`config.mk`:
```
export PLATFORM = ihp-sg13g2
export DESIGN_NAME = video_timing_gen_flat
export DESIGN_NICKNAME = d
export VERILOG_FILES = /design/src/rtl/video_timing_gen_if.sv /design/src/rtl/video_timing_gen.sv /design/src/flat_wrapper.sv
export SDC_FILE = /design/constraint.sdc
export NUM_CORES = 1
export LEC_CHECK = 0
export BUFFER_PORTS_ARGS = -buffer_cell sg13g2_buf_2
export CORE_ASPECT_RATIO = 1.75
export CORE_MARGIN = 20
export CORE_UTILIZATION = 35
export CTS_BUF_LIST = sg13g2_buf_2
export DETAILED_ROUTE_END_ITERATION = 6
export PLACE_DENSITY = 0.61
export SYNTH_ARGS = -nofsm -noshare
export SYNTH_HDL_FRONTEND = slang
export SYNTH_SLANG_ARGS = --single-unit
export TNS_END_PERCENT = 20
```
`constraint.sdc`:
```
create_clock -name i_clk -period 1.9 [get_ports i_clk]
set_input_delay 0.095 -clock i_clk [delete_from_list [all_inputs] [get_ports i_clk]]
set_output_delay 0.095 -clock i_clk [all_outputs]
set_load 0.01 [all_outputs]
```
`src/rtl/video_timing_gen_if.sv`:
```
// rtl/video_timing_gen_if.sv - raster coordinate, sync and frame-count bus from the timing generator
interface video_timing_gen_if;
  logic [15:0] o_x;
  logic [15:0] o_y;
  logic        o_de;
  logic        o_h_sync;
  logic        o_v_sync;
  logic        o_line_start;
  logic        o_frame_start;
  logic [15:0] o_frame_cnt;

  modport master (
    output o_x, o_y, o_de, o_h_sync, o_v_sync,
    output o_line_start, o_frame_start, o_frame_cnt
  );

  modport slave (
    input o_x, o_y, o_de, o_h_sync, o_v_sync,
    input o_line_start, o_frame_start, o_frame_cnt
  );
endinterface

```
`src/rtl/video_timing_gen.sv`:
```
// rtl/video_timing_gen.sv - pixel/line counters with registered coordinate, sync, DE and frame strobes
module video_timing_gen #(
  parameter int H_ACTIVE = 1280,
  parameter int H_FP     = 110,
  parameter int H_SYNC   = 40,
  parameter int H_BP     = 220,
  parameter int V_ACTIVE = 720,
  parameter int V_FP     = 5,
  parameter int V_SYNC   = 5,
  parameter int V_BP     = 20,
  parameter bit H_POL    = 1'b1,
  parameter bit V_POL    = 1'b1
) (
  input  logic               i_clk,
  input  logic               i_rst_n,
  input  logic               i_pix_en,
  video_timing_gen_if.master vid
);
  localparam int H_TOTAL = H_ACTIVE + H_FP + H_SYNC + H_BP;
  localparam int V_TOTAL = V_ACTIVE + V_FP + V_SYNC + V_BP;
  localparam int HS_BEG  = H_ACTIVE + H_FP;
  localparam int HS_END  = HS_BEG + H_SYNC;
  localparam int VS_BEG  = V_ACTIVE + V_FP;
  localparam int VS_END  = VS_BEG + V_SYNC;

  localparam logic [15:0] H_LAST    = 16'(H_TOTAL - 1);
  localparam logic [15:0] V_LAST    = 16'(V_TOTAL - 1);
  localparam logic [15:0] H_ACT16   = 16'(H_ACTIVE);
  localparam logic [15:0] V_ACT16   = 16'(V_ACTIVE);
  localparam logic [15:0] HS_BEG16  = 16'(HS_BEG);
  localparam logic [15:0] HS_END16  = 16'(HS_END);
  localparam logic [15:0] VS_BEG16  = 16'(VS_BEG);
  localparam logic [15:0] VS_END16  = 16'(VS_END);

  generate
    if (H_SYNC < 1 || V_SYNC < 1 || H_TOTAL < 1 || V_TOTAL < 1 ||
        H_TOTAL > 65535 || V_TOTAL > 65535) begin : g_param_check
      $error("video_timing_gen: illegal timing parameters");
    end
  endgenerate

  logic [15:0] h_cnt;
  logic [15:0] v_cnt;
  logic        started;

  logic h_last;
  logic at_origin;
  logic h_in_sync;
  logic v_in_sync;
  logic in_active;

  always_comb begin
    h_last    = (h_cnt == H_LAST);
    at_origin = (h_cnt == 16'd0) && (v_cnt == 16'd0);
    h_in_sync = (h_cnt >= HS_BEG16) && (h_cnt < HS_END16);
    v_in_sync = (v_cnt >= VS_BEG16) && (v_cnt < VS_END16);
    in_active = (h_cnt < H_ACT16) && (v_cnt < V_ACT16);
  end

  always_ff @(posedge i_clk or negedge i_rst_n) begin
    if (!i_rst_n) begin
      h_cnt <= 16'd0;
      v_cnt <= 16'd0;
    end else if (i_pix_en) begin
      if (h_last) begin
        h_cnt <= 16'd0;
        v_cnt <= (v_cnt == V_LAST) ? 16'd0 : v_cnt + 16'd1;
      end else begin
        h_cnt <= h_cnt + 16'd1;
      end
    end
  end

  // Outputs decode the counter state of the previous tick; the first frame
  // after reset is not counted, so frame_cnt only moves once started is set.
  always_ff @(posedge i_clk or negedge i_rst_n) begin
    if (!i_rst_n) begin
      vid.o_x           <= 16'd0;
      vid.o_y           <= 16'd0;
      vid.o_de          <= 1'b0;
      vid.o_h_sync      <= ~H_POL;
      vid.o_v_sync      <= ~V_POL;
      vid.o_line_start  <= 1'b0;
      vid.o_frame_start <= 1'b0;
      vid.o_frame_cnt   <= 16'd0;
      started           <= 1'b0;
    end else if (i_pix_en) begin
      vid.o_x           <= h_cnt;
      vid.o_y           <= v_cnt;
      vid.o_de          <= in_active;
      vid.o_h_sync      <= h_in_sync ? H_POL : ~H_POL;
      vid.o_v_sync      <= v_in_sync ? V_POL : ~V_POL;
      vid.o_line_start  <= (h_cnt == 16'd0);
      vid.o_frame_start <= at_origin;
      started           <= 1'b1;
      if (at_origin && started) begin
        vid.o_frame_cnt <= vid.o_frame_cnt + 16'd1;
      end
    end else begin
      vid.o_line_start  <= 1'b0;
      vid.o_frame_start <= 1'b0;
    end
  end
endmodule

```
`src/flat_wrapper.sv`:
```
// flat-port wrapper written by rule: the top's interface ports become plain ports
module video_timing_gen_flat 
#(
  parameter int H_ACTIVE = 1280,
  parameter int H_FP     = 110,
  parameter int H_SYNC   = 40,
  parameter int H_BP     = 220,
  parameter int V_ACTIVE = 720,
  parameter int V_FP     = 5,
  parameter int V_SYNC   = 5,
  parameter int V_BP     = 20,
  parameter bit H_POL    = 1'b1,
  parameter bit V_POL    = 1'b1
)
  (i_clk, i_rst_n, i_pix_en, vid_o_x, vid_o_y, vid_o_de, vid_o_h_sync, vid_o_v_sync, vid_o_line_start, vid_o_frame_start, vid_o_frame_cnt);
  video_timing_gen_if vid_i ();
  input  logic i_clk;
  input  logic i_rst_n;
  input  logic i_pix_en;
  output wire logic [$bits(vid_i.o_x)-1:0] vid_o_x;
  output wire logic [$bits(vid_i.o_y)-1:0] vid_o_y;
  output wire logic [$bits(vid_i.o_de)-1:0] vid_o_de;
  output wire logic [$bits(vid_i.o_h_sync)-1:0] vid_o_h_sync;
  output wire logic [$bits(vid_i.o_v_sync)-1:0] vid_o_v_sync;
  output wire logic [$bits(vid_i.o_line_start)-1:0] vid_o_line_start;
  output wire logic [$bits(vid_i.o_frame_start)-1:0] vid_o_frame_start;
  output wire logic [$bits(vid_i.o_frame_cnt)-1:0] vid_o_frame_cnt;
  assign vid_o_x = vid_i.o_x;
  assign vid_o_y = vid_i.o_y;
  assign vid_o_de = vid_i.o_de;
  assign vid_o_h_sync = vid_i.o_h_sync;
  assign vid_o_v_sync = vid_i.o_v_sync;
  assign vid_o_line_start = vid_i.o_line_start;
  assign vid_o_frame_start = vid_i.o_frame_start;
  assign vid_o_frame_cnt = vid_i.o_frame_cnt;
  video_timing_gen #(.H_ACTIVE(H_ACTIVE), .H_FP(H_FP), .H_SYNC(H_SYNC), .H_BP(H_BP), .V_ACTIVE(V_ACTIVE), .V_FP(V_FP), .V_SYNC(V_SYNC), .V_BP(V_BP), .H_POL(H_POL), .V_POL(V_POL)) u_core (.i_clk(i_clk), .i_rst_n(i_rst_n), .i_pix_en(i_pix_en), .vid(vid_i));
endmodule
```
# Word level (Yosys, flattened, before mapping)

Cells that the tools add are included.

Flip-flop bits (word level): 86
Input port bits: 3
Output and inout port bits: 53
Word-level logic and storage cells: 37

Add/sub/neg operators: 3
Order comparisons: 6
Equal/unequal tests: 2
Muxes and demuxes: 6
Reduce and logical (&&, ||, !) cells: 9

Operator list:

| kind                                                         | count |
|---|---|
| adder 16 x 1 -> 16 bit, second input constant                | 3 |
| logical NOT 16 bit                                           | 2 |
| less-than comparator 16 x 10 -> 1 bit, second input constant | 2 |
| less-than comparator 16 x 11 -> 1 bit, second input constant | 2 |
| 2-to-1 mux 16 bit                                            | 2 |
| == test 16 x 10 -> 1 bit, second input constant              | 1 |
| == test 16 x 11 -> 1 bit, second input constant              | 1 |
| >= comparator 16 x 10 -> 1 bit, second input constant        | 1 |
| >= comparator 16 x 11 -> 1 bit, second input constant        | 1 |
| logical AND 1 bit                                            | 5 |
| 2-to-1 mux 1 bit                                             | 4 |
| AND reduction 2 bit                                          | 2 |

# Logic depth before layout (Yosys ltp)

Gate-level depths: netlist of the first run.

Depth in word-level cells: 4
Mapped depth: 7
Depth with buffers taken out: 5

# Worst setup path after synthesis of the first run

Ideal clock, no wire load.

Path type: register -> register
From: register u_core.h_cnt[12]
To: register u_core.v_cnt[14]
Library setup time: 123 ps
Arrival: 1162 ps
Setup slack: 615 ps
Stages on the path, launching flop included: 7
Period minus slack after synthesis: 1285 ps
Path through: dfrbpq_1 > nor4_2 > nand4_1 > buf_4 > nor4_2 > nand4_1 > xnor2_1

Cells in the longest elaborated chain, start to end: 2

RTL lines:

| what                                 | RTL line               | source |
|---|---|---|
| from (decl)                          | video_timing_gen.sv:42 | `logic [15:0] h_cnt;` |
| from (signal assigned)               | video_timing_gen.sv:69 | `h_cnt <= h_cnt + 16'd1;` |
| == test 16 x 11 -> 1 bit             | video_timing_gen.sv:53 | `h_last = (h_cnt == H_LAST);` |
| AND reduction 2 bit (no source line) | --                     |  |
| to (signal assigned)                 | video_timing_gen.sv:67 | `v_cnt <= (v_cnt == V_LAST) ? 16'd0 : v_cnt + 16'd1;` |
| to (decl)                            | video_timing_gen.sv:43 | `logic [15:0] v_cnt;` |

Every way passes these cells.
A chain may end at the register's enable or synchronous reset.

# Worst setup path after layout of the first run

Same ends and word-level chain as after synthesis.

==> summary.txt, run 1 <==
Global routing
  • All-Layer GR Usage: 5.17%
  • First-pass GRT wire length: around 19,000 um
  • Initial antenna violation count: 0
  • GRT Residual Overflow: 0
  • Vias in the first global route: 2,849
  • Largest net degree at the start of global routing: 17

Drt
  • WL Metal4: 198 um
  • Metal3 routed WL: 4950 um
  • Initial DRC Count: 126
  • DR vias/cell: 6.19
  • Drt pass-1 iters: 4
  • DR WL/cell: 28.5 um
  • Antenna-violating nets left: 0
  • Max layer used: Metal4
  • Wl on Metal2: 6780 um
  • Routed via count: about 2,600
  • Detailed Route WL: 11,900 um
  • # DRC: 0

Clock tree
  • Postcts setup bufs: 0
  • CTS Root Cell: buf_2
  • H-tree levels: 4
  • Clock slew at reported path FFs: 0.07 ns
  • Clk buf depth: 2
  • Clock Latency Late Sink: approximately 0.35 ns
  • Total clock buffers created by CTS: 17
  • CTS tree: done
  • Clock sink count: 86

Finish
  • Layout cell share with drive strength beyond 1: between 10% and 20%
  • Multi-input logic area: 2630 sq um
  • Fillcell total: between 1,000 and 1,500
  • Diodes inserted: 0
  • Reg area: 4210 sq um
  • Layout area overhead: 12.0%
  • Layout Nets: 414
  • Util after Layout: between 40% and 50%
  • Final Non-Filler Cells: 419

Outcome
  • Failing checks: fanout limit
  • Status: finished, violations left

Die
  • Num tapcells: 0
  • # IOs: between 50 and 60
  • Row count: 48
  • Core area: 19,300 sq um
  • Die width: 147 um
  • Initial cell density of the core: 36.2%
  • Die Area: about 33,000 sq um
  • DIE HEIGHT: 227 um

Critical path
  • Kind of start point of the critical path: flop
  • Required time worst endpoint: approximately 2.1 ns
  • Setup CP Type: reg -> reg
  • Crit path DAT: 1.92 ns
  • Setup crit end kind: flop
  • Crit Path Max Fanout: 8

Place
  • Input/output buffers: 55
  • Cell count after placement: between 300 and 400
  • Post-DP HPWL: 9220 um
  • Final GP Congestion: 0.493

Synthesis
  • Synth Register Bits: 86
  • Syn nets: around 320
  • Cell taking the most area after synthesis: dfrbpq_1
  • Syn. warnings: 1
  • Cell variety after synth: 25
  • Mapped Avg Cell Area: roughly 22 sq um
  • Count leader, synth: dfrbpq_1
  • Post-synthesis sequential area ratio: 60.3%
  • Synth area leaders: dfrbpq_1, mux2_1, xnor2_1
  • Area of the mapped netlist: 6990 sq um
  • Most used DFF post-synth: dfrbpq_1
  • Synth cell count leaders: dfrbpq_1, mux2_1, xnor2_1
  • Post-synth top area share: between 60% and 70%
  • Synth Instances: 319

STA
  • Setup TNS: 0 ns
  • Max Clock Skew: about 0.016 ns
  • Ratio of final minimum period to clock period: 89.4%
  • Max-fanout violation count: 1
  • Slew Viols, Final: 0
  • Setup repair after global routing missed its margin: false
  • Tightest Pin Transition: a little over 0.4 ns
  • Final hold violation count: 0
  • Final setup fails: 0
  • Slew HR: 84.0%
  • Max Freq: 0.589 GHz
  • Min Tclk post-route: 1.70 ns

Power and ir drop
  • Switch Pwr: 664 uW
  • Switch share: 18.0%
  • Pleak: 0.752 uW
  • Clock Power Share: between 15 and 20%
  • Power Total: 3680 uW
  • Internal: 3020 uW
  • Power Dens Cells: 470 nW/um^2
  • Sequential power share: 75.3%
  • VDD IR max: 5340 uV
  • Power share of the combinational group: 9.0%

Worst hold path
  • Min-Delay Path Class: reg -> reg

Flow run
  • Maxcap violations: 0
stage by stage:
step	cell area (sq um)	hold WS [ns]	setup slack [ns]
final	7830	0.293	0.202
after global routing	7830	0.248	0.0703
after CTS	7830	0.280	0.223
after detailed placement	7590	0.277	0.228
after global placement	7590	0.273	0.271
after floorplan	6990	0.192	0.615
worst max-delay path, stage by stage, from the launching register on:
cell	delay [ns]
dfrbpq_1	0.25
nor4_2	0.19
nand4_1	0.31
buf_1	0.17
nor4_2	0.34
nand4_1	0.21
xnor2_1	0.12
sequential cells by signal, summed over array words and instances (netlist names), 16 cells and up:
name                    cells
u_core.h_cnt               16
u_core.v_cnt               16
u_core.vid.o_x             16
u_core.vid.o_y             16
u_core.vid.o_frame_cnt     16
power groups by stage:
| stage | logic [uW] | registers, uW | clock network, uW |
|---|---|---|---|
| 6_report | 331 | 2770 | 579 |
| 5_1_grt | 372 | 2790 | 666 |
| 4_1_cts | 343 | 2780 | 601 |
| 3_5_place_dp | 339 | 2830 | 0 |
| 3_3_place_gp | 335 | 2830 | 0 |
| 2_1_floorplan | 179 | 2810 | 0 |
per-layer routing:
| layer | GRT usage [%] | vias to the layer above |
|---|---|---|
| Metal5 | 0 | - |
| Metal1 | - | 1395 |
| Metal3 | 7.74 | 40 |
| Metal2 | 13.7 | 1159 |
| Metal4 | 0 | 0 |
cell type report:
cell class,instances,share of cell area (%)
flip-flops and latches,86,53.8
multi-input cells,214,33.7
repair buffers,85,9.39
clock buffers,17,1.97
clock inverters,10,0.695
inverters,7,0.487
cell families (layout without fill, tap and decap cells):
logic type | Yosys count | in the layout | synth area share (%)
and+or+nand+nor | 117 | 117 | 17.1
DFF | 86 | 86 | 60.3
xor gates and xnor gates | 41 | 41 | 8.51
muxes | 35 | 35 | 9.08
AOI/OAI and AO/OA | 21 | 21 | 2.96
buffers and inverters | 19 | 119 | 2.05
timing repair:
action | CTS | global route
resized for setup | 0 | 0
hold buffers | 2 | 0
endpoints found under the hold margin | 3 | 0
worst paths after layout:
check / start / to / slack, ns / depth (start not counted)
hold reg to reg: u_core.vid.o_frame_cnt[15] / u_core.vid.o_frame_cnt[15] / 0.29 / 1
hold / removal: u_core.vid.o_frame_cnt[15] / u_core.vid.o_frame_cnt[15] / 0.29 / 1
min in group asynchronous: i_rst_n / u_core.vid.o_x[6] / 0.30 / 2
max in group asynchronous: i_rst_n / u_core.vid.o_x[11] / 0.94 / 5
setup reg to reg: u_core.h_cnt[12] / u_core.v_cnt[14] / 0.20 / 6
setup / recovery: u_core.h_cnt[12] / u_core.v_cnt[14] / 0.20 / 6
placed cells by master, fill, tap and decap left out, types with 3 or more instances in the layout:
master	instances
nand2_1	14
and4_1	9
nor2b_1	5
nand4_1	17
buf_1	28
and3_1	9
o21ai_1	13
nand3_1	18
nor2_1	12
nand2b_1	3
a21o_1	4
buf_2	72
a21oi_1	3
xor2_1	8
nor4_1	4
xnor2_1	33
and2_1	13
nor3_1	6
inv_1	17
mux2_1	35
nor4_2	5
dfrbpq_1	86
Power figures use the tool's default switching activity.
==> run 2: changes to the inputs <==
Settings changed: CORE_ASPECT_RATIO 1.75 to unset.
==> summary.txt, run 2 (synthesis results as in run 1) <==
Outcome
  • Status: finished, violations left (unchanged)
  • Failing checks: fanout limit (unchanged)

STA
  • Slew Viols, Final: 0 (unchanged)
  • Setup TNS: 0 ns (unchanged)
  • Min Tclk post-route: 1.64 ns (was 1.70 ns)
  • Slew HR: 84.8% (was 84.0%)
  • Max Clock Skew: 0.0166 ns (was 0.0165 ns)
  • Max Freq: 0.612 GHz (was 0.589 GHz)
  • Tightest Pin Transition: 0.382 ns (was 0.402 ns)
  • Max-fanout violation count: 1 (unchanged)
  • Final setup fails: 0 (unchanged)
  • Ratio of final minimum period to clock period: 86.1% (was 89.4%)
  • Final hold slack: 0.294 ns (was 0.293 ns)
  • Setup repair after global routing missed its margin: false (unchanged)
  • Final hold violation count: 0 (unchanged)

Die
  • Initial cell density of the core: 36.4% (was 36.2%)
  • DIE HEIGHT: 181 um (was 227 um)
  • Core area: 19,200 sq um (was 19,300 sq um)
  • Die Area: 32,900 sq um (was 33,300 sq um)
  • Row count: 36 (was 48)
  • Die width: 181 um (was 147 um)
  • # IOs: 56 (unchanged)
  • Num tapcells: 0 (unchanged)

Drt
  • Detailed Route WL: 11,800 um (was 11,900 um)
  • # DRC: 0 (unchanged)
  • Wl on Metal2: 6350 um (was 6780 um)
  • DR WL/cell: 28.1 um (was 28.5 um)
  • Metal3 routed WL: 5300 um (was 4950 um)
  • Routed via count: 2,632 (was 2,594)
  • Antenna-violating nets left: 0 (unchanged)
  • Initial DRC Count: 122 (was 126)
  • DR vias/cell: 6.28 (was 6.19)
  • WL Metal4: 116 um (was 198 um)
  • Drt pass-1 iters: 4 (unchanged)

Global routing
  • All-Layer GR Usage: 5.01% (was 5.17%)
  • GRT Residual Overflow: 0 (unchanged)
  • Initial antenna violation count: 0 (unchanged)
  • Largest net degree at the start of global routing: 17 (unchanged)
  • Vias in the first global route: 2,830 (was 2,849)
  • First-pass GRT wire length: 18,800 um (was 19,000 um)

Place
  • Final GP Congestion: 0.482 (was 0.493)
  • Cell count after placement: 390 (unchanged)
  • Cell Area, Placed: 7590 sq um (about the same)
  • Post-DP HPWL: 8920 um (was 9220 um)
  • Input/output buffers: 55 (unchanged)

Clock tree
  • Postcts setup bufs: 0 (unchanged)
  • Clock slew at reported path FFs: 0.07 ns (about the same)
  • CTS Root Cell: buf_2 (unchanged)
  • Clock Latency Late Sink: 0.34 ns (was 0.35 ns)
  • Total clock buffers created by CTS: 17 (unchanged)
  • Post-CTS resize count: 0 (unchanged)
  • Clock sink count: 86 (unchanged)
  • Clk buf depth: 2 (unchanged)
  • H-tree levels: 4 (unchanged)
  • CTS tree: done (unchanged)
  • Cts hold-fix bufs: 2 (unchanged)

Power and ir drop
  • Clock Power Share: 15.7% (about the same)
  • Switch share: 18.1% (was 18.0%)
  • Pleak: 0.745 uW (was 0.752 uW)
  • Power Total: 3680 uW (about the same)
  • Power share of the combinational group: 9.0% (about the same)
  • Internal: 3020 uW (about the same)
  • Sequential power share: 75.4% (was 75.3%)
  • VDD IR max: 2500 uV (was 5340 uV)
  • Power Dens Cells: 470 nW/um^2 (about the same)
  • Switch Pwr: 666 uW (was 664 uW)

Finish
  • Layout area overhead: 12.1% (was 12.0%)
  • Most common cell after layout, fill and taps aside: dfrbpq_1 (unchanged)
  • Most frequent cells in the layout: dfrbpq_1, buf_2, mux2_1, xnor2_1, buf_1 (unchanged)
  • Layout cell share with drive strength beyond 1: 19.1% (was 18.4%)
  • Final Cell Area: 7830 sq um (about the same)
  • Final Non-Filler Cells: 419 (unchanged)
  • Diodes inserted: 0 (unchanged)
  • Layout Nets: 414 (unchanged)

Critical path
  • Worst-path cell chain: nor4_2, nand4_1, buf_1, nor4_2, buf_1, nand4_1, xnor2_1 (was nor4_2, nand4_1, buf_1, nor4_2, nand4_1, xnor2_1)
  • CP max stage delay: 0.34 ns (about the same)
  • Kind of start point of the critical path: flop (unchanged)
  • Slowest CP cell: nor4_2 (unchanged)
  • Required time worst endpoint: 2.12 ns (was 2.13 ns)
  • Crit path DAT: 1.86 ns (was 1.92 ns)
  • Setup crit end kind: flop (unchanged)
  • Crit Path Max Fanout: 7 (was 8)
  • Setup CP Type: reg -> reg (unchanged)

Flow run
  • Maxcap violations: 0 (unchanged)

Worst hold path
  • Min-Delay Path Class: reg -> reg (unchanged)
run 2: cell count changes in the layout (fill, tap and decap cells not counted):
cell / previous run / this run
buf_1: 28 / 25
buf_2: 72 / 75
run 2: worst paths after layout:
path / start / end / slack [ns] / cells after the start
worst max register to register: u_core.h_cnt[12] / u_core.vid.o_frame_cnt[15] / 0.26 / 7
worst min-delay path: u_core.vid.o_frame_cnt[15] / u_core.vid.o_frame_cnt[15] / 0.29 / 1
worst min register to register: u_core.vid.o_frame_cnt[15] / u_core.vid.o_frame_cnt[15] / 0.29 / 1
min in group asynchronous: i_rst_n / u_core.vid.o_x[1] / 0.35 / 2
max in group asynchronous: i_rst_n / u_core.vid.o_y[6] / 0.98 / 5
worst max-delay path: u_core.h_cnt[12] / u_core.vid.o_frame_cnt[15] / 0.26 / 7
run 2: final cells by class:
cell class                      instances  area (sq um)
Inverter                                7          38.1
Multi-Input combinational cell        214          2630
Fill cell                            1172         11400
Clock buffer                           17           154
Sequential cell                        86          4210
Clock inverter                         10          54.4
Timing Repair Buffer                   85           740
run 2: stage by stage:
stage	worst slack [ns]	utilization, %
after floorplan	0.615	-
after global placement	0.337	39.5
after detailed placement	0.298	39.5
after CTS	0.270	40.8
after global routing	0.0995	40.8
final	0.265	40.8
run 2: metal layers:
layer | global-route usage (%) | part of all wire, % | up-vias
Metal5 | 0 | 0 | -
Metal3 | 8.13 | 45 | 20
Metal2 | 12.4 | 54 | 1227
Metal1 | - | - | 1385
Metal4 | 0 | 0.99 | 0
run 2: critical path: cells and delay by family (launching register included):
kind | cells | cell delay (ns)
flip-flops | 1 | 0.24
AND/OR/NAND/NOR | 4 | 0.81
XOR/XNOR | 1 | 0.12
buffers and inverters | 2 | 0.36
run 2: power by group through the flow:
stage	registers (uW)	clock network, uW	logic, uW
floorplan	2810	0	179
global placement	2820	0	338
detailed placement	2830	0	338
CTS	2780	609	342
global route	2790	677	366
finish	2780	578	330
==> run 3: changes to the inputs <==
Clock period 1.9 ns to 2 ns, I/O delays scaled along.
==> summary.txt, run 3 (synthesis results as in run 1) <==
Critical path
  • CP delay by family, top: simple AND/OR/NAND/NOR gates (unchanged)
  • Crit Path Max Fanout: 6 (was 7)
  • Setup CP Type: reg -> reg (unchanged)
  • Worst-path cell chain: nor4_2, nand4_1, nor4_2, buf_1, nand4_1, xnor2_1 (was nor4_2, nand4_1, buf_1, nor4_2, buf_1, nand4_1, xnor2_1)
  • Required time worst endpoint: 2.22 ns (was 2.12 ns)
  • Setup crit end kind: flop (unchanged)
  • R2r setup slk: 0.31 ns (was 0.26 ns)
  • Crit path DAT: 1.91 ns (was 1.86 ns)
  • CP max stage delay: 0.34 ns (about the same)
  • Slowest CP cell: nand4_1 (was nor4_2)
  • WP buf/inv: 1 (was 2)
  • Kind of start point of the critical path: flop (unchanged)

Place
  • Post-DP HPWL: 8900 um (was 8920 um)
  • Input/output buffers: 55 (unchanged)
  • Final GP Congestion: 0.479 (was 0.482)
  • DP Worst Slack: 0.312 ns (was 0.298 ns)

Finish
  • Most common cell after layout, fill and taps aside: dfrbpq_1 (unchanged)
  • Diodes inserted: 0 (unchanged)
  • Layout area overhead: 11.9% (was 12.1%)
  • Layout cell share with drive strength beyond 1: 19.2% (was 19.1%)
  • Layout Nets: 412 (was 414)
  • Most frequent cells in the layout: dfrbpq_1, buf_2, mux2_1, xnor2_1, buf_1 (unchanged)

Drt
  • Drt pass-1 iters: 4 (unchanged)
  • # DRC: 0 (unchanged)
  • Initial DRC Count: 106 (was 122)
  • DR vias/cell: 6.18 (was 6.28)
  • Routed via count: 2,576 (was 2,632)
  • Detailed Route WL: 11,800 um (about the same)
  • DR WL/cell: 28.2 um (was 28.1 um)
  • Antenna-violating nets left: 0 (unchanged)

Die
  • Die width: 181 um (unchanged)
  • Row count: 36 (unchanged)
  • Num tapcells: 0 (unchanged)
  • Initial cell density of the core: 36.4% (unchanged)
  • Die Area: 32,900 sq um (unchanged)
  • Core area: 19,200 sq um (unchanged)
  • DIE HEIGHT: 181 um (unchanged)
  • # IOs: 56 (unchanged)

Global routing
  • GRT Residual Overflow: 0 (unchanged)
  • Initial antenna violation count: 0 (unchanged)
  • Largest net degree at the start of global routing: 17 (unchanged)
  • All-Layer GR Usage: 4.88% (was 5.01%)
  • First-pass GRT wire length: 18,200 um (was 18,800 um)
  • Vias in the first global route: 2,671 (was 2,830)

Power and ir drop
  • Sequential power share: 75.3% (was 75.4%)
  • Power share of the combinational group: 8.9% (was 9.0%)
  • Switch share: 18.1% (about the same)
  • Power Total: 3500 uW (was 3680 uW)
  • Switch Pwr: 634 uW (was 666 uW)
  • Internal: 2870 uW (was 3020 uW)
  • VDD IR max: 10,100 uV (was 2500 uV)
  • Clock Power Share: 15.8% (was 15.7%)
  • Pleak: 0.745 uW (about the same)
  • Power Dens Cells: 448 nW/um^2 (was 470 nW/um^2)

Clock tree
  • H-tree levels: 4 (unchanged)
  • Clock sink count: 86 (unchanged)
  • Total clock buffers created by CTS: 17 (unchanged)
  • Clock Latency Late Sink: 0.33 ns (was 0.34 ns)
  • Clk buf depth: 2 (unchanged)
  • CTS tree: done (unchanged)
  • Clock slew at reported path FFs: 0.07 ns (about the same)
  • CTS Root Cell: buf_2 (unchanged)

Outcome
  • Failing checks: fanout limit (unchanged)
  • Status: finished, violations left (unchanged)

Flow run
  • Maxcap violations: 0 (unchanged)

STA
  • Ratio of final minimum period to clock period: 84.6% (was 86.1%)
  • Setup TNS: 0 ns (unchanged)
  • Slew HR: 84.6% (was 84.8%)
  • Setup repair after global routing missed its margin: false (unchanged)
  • Max Freq: 0.591 GHz (was 0.612 GHz)
  • Tightest Pin Transition: 0.385 ns (was 0.382 ns)
  • Min Tclk post-route: 1.69 ns (was 1.64 ns)
  • Worst setup margin: 0.309 ns (was 0.265 ns)
  • Final hold violation count: 0 (unchanged)
  • Final setup fails: 0 (unchanged)
  • Max Clock Skew: 0.00965 ns (was 0.0166 ns)
  • Slew Viols, Final: 0 (unchanged)
  • Max-fanout violation count: 1 (unchanged)

Worst hold path
  • Min-Delay Path Class: reg -> reg (unchanged)
run 3: changes by cell type in the layout (fill, tap and decap cells not counted), sizes merged:
cell	previous run	this run
buf	100	98
run 3: path summary, 6_finish.rpt:
path,startpoint,end,cells past startpoint
setup / recovery,u_core.h_cnt[12],u_core.vid.o_frame_cnt[3],6
hold / removal,u_core.vid.o_frame_cnt[15],u_core.vid.o_frame_cnt[15],1
setup reg to reg,u_core.h_cnt[12],u_core.vid.o_frame_cnt[3],6
hold reg to reg,u_core.vid.o_frame_cnt[15],u_core.vid.o_frame_cnt[15],1
max in group asynchronous,i_rst_n,u_core.vid.o_frame_cnt[13],5
min in group asynchronous,i_rst_n,u_core.vid.o_x[7],2
run 3: power by group through the flow:
stage	clock (uW)	sequential, uW	combinational, uW
2_1_floorplan	0	2670	170
3_3_place_gp	0	2680	318
3_5_place_dp	0	2690	318
4_1_cts	580	2640	321
5_1_grt	644	2650	344
6_report	552	2640	312
run 3: metrics by stage:
stage	hold slack, ns	util, %	area (sq um)	std cells
floorplan	0.197	-	6990	319
global placement	0.274	39.5	7580	388
detailed placement	0.283	39.5	7580	388
CTS	0.00235	40.6	7800	416
global route	0.297	40.7	7820	417
finish	0.296	40.7	7820	417
run 3: cell type report:
type / instances / area [sq um]
flip-flops and latches: 86 / 4210
repair buffers: 83 / 726
clock buffers: 17 / 154
multi-input cells: 214 / 2630
inverters: 7 / 38.1
clock inverters: 10 / 54.4
fillers: 1168 / 11400
run 3: worst reg2reg max path, stage by stage (launching register included):
cell	delay (ns)
dfrbpq_1	0.24
nor4_2	0.19
nand4_1	0.34
nor4_2	0.33
buf_1	0.20
nand4_1	0.15
xnor2_1	0.12
run 3: metal layers:
metal	track usage [%]	wire (um)	up-vias
Metal5	0	0	-
Metal4	0	29	0
Metal3	7.69	5190	11
Metal2	12.4	6540	1185
Metal1	-	-	1380
run 3: what timing repair did:
| action | 4_1_cts | 5_1_grt |
|---|---|---|
| hold buffers | 1 | 1 |
| setup endpoints to repair | 0 | 0 |
| gates resized for setup | 0 | 0 |
| setup buffers | 0 | 0 |
| hold endpoints to repair | 2 | 1 |
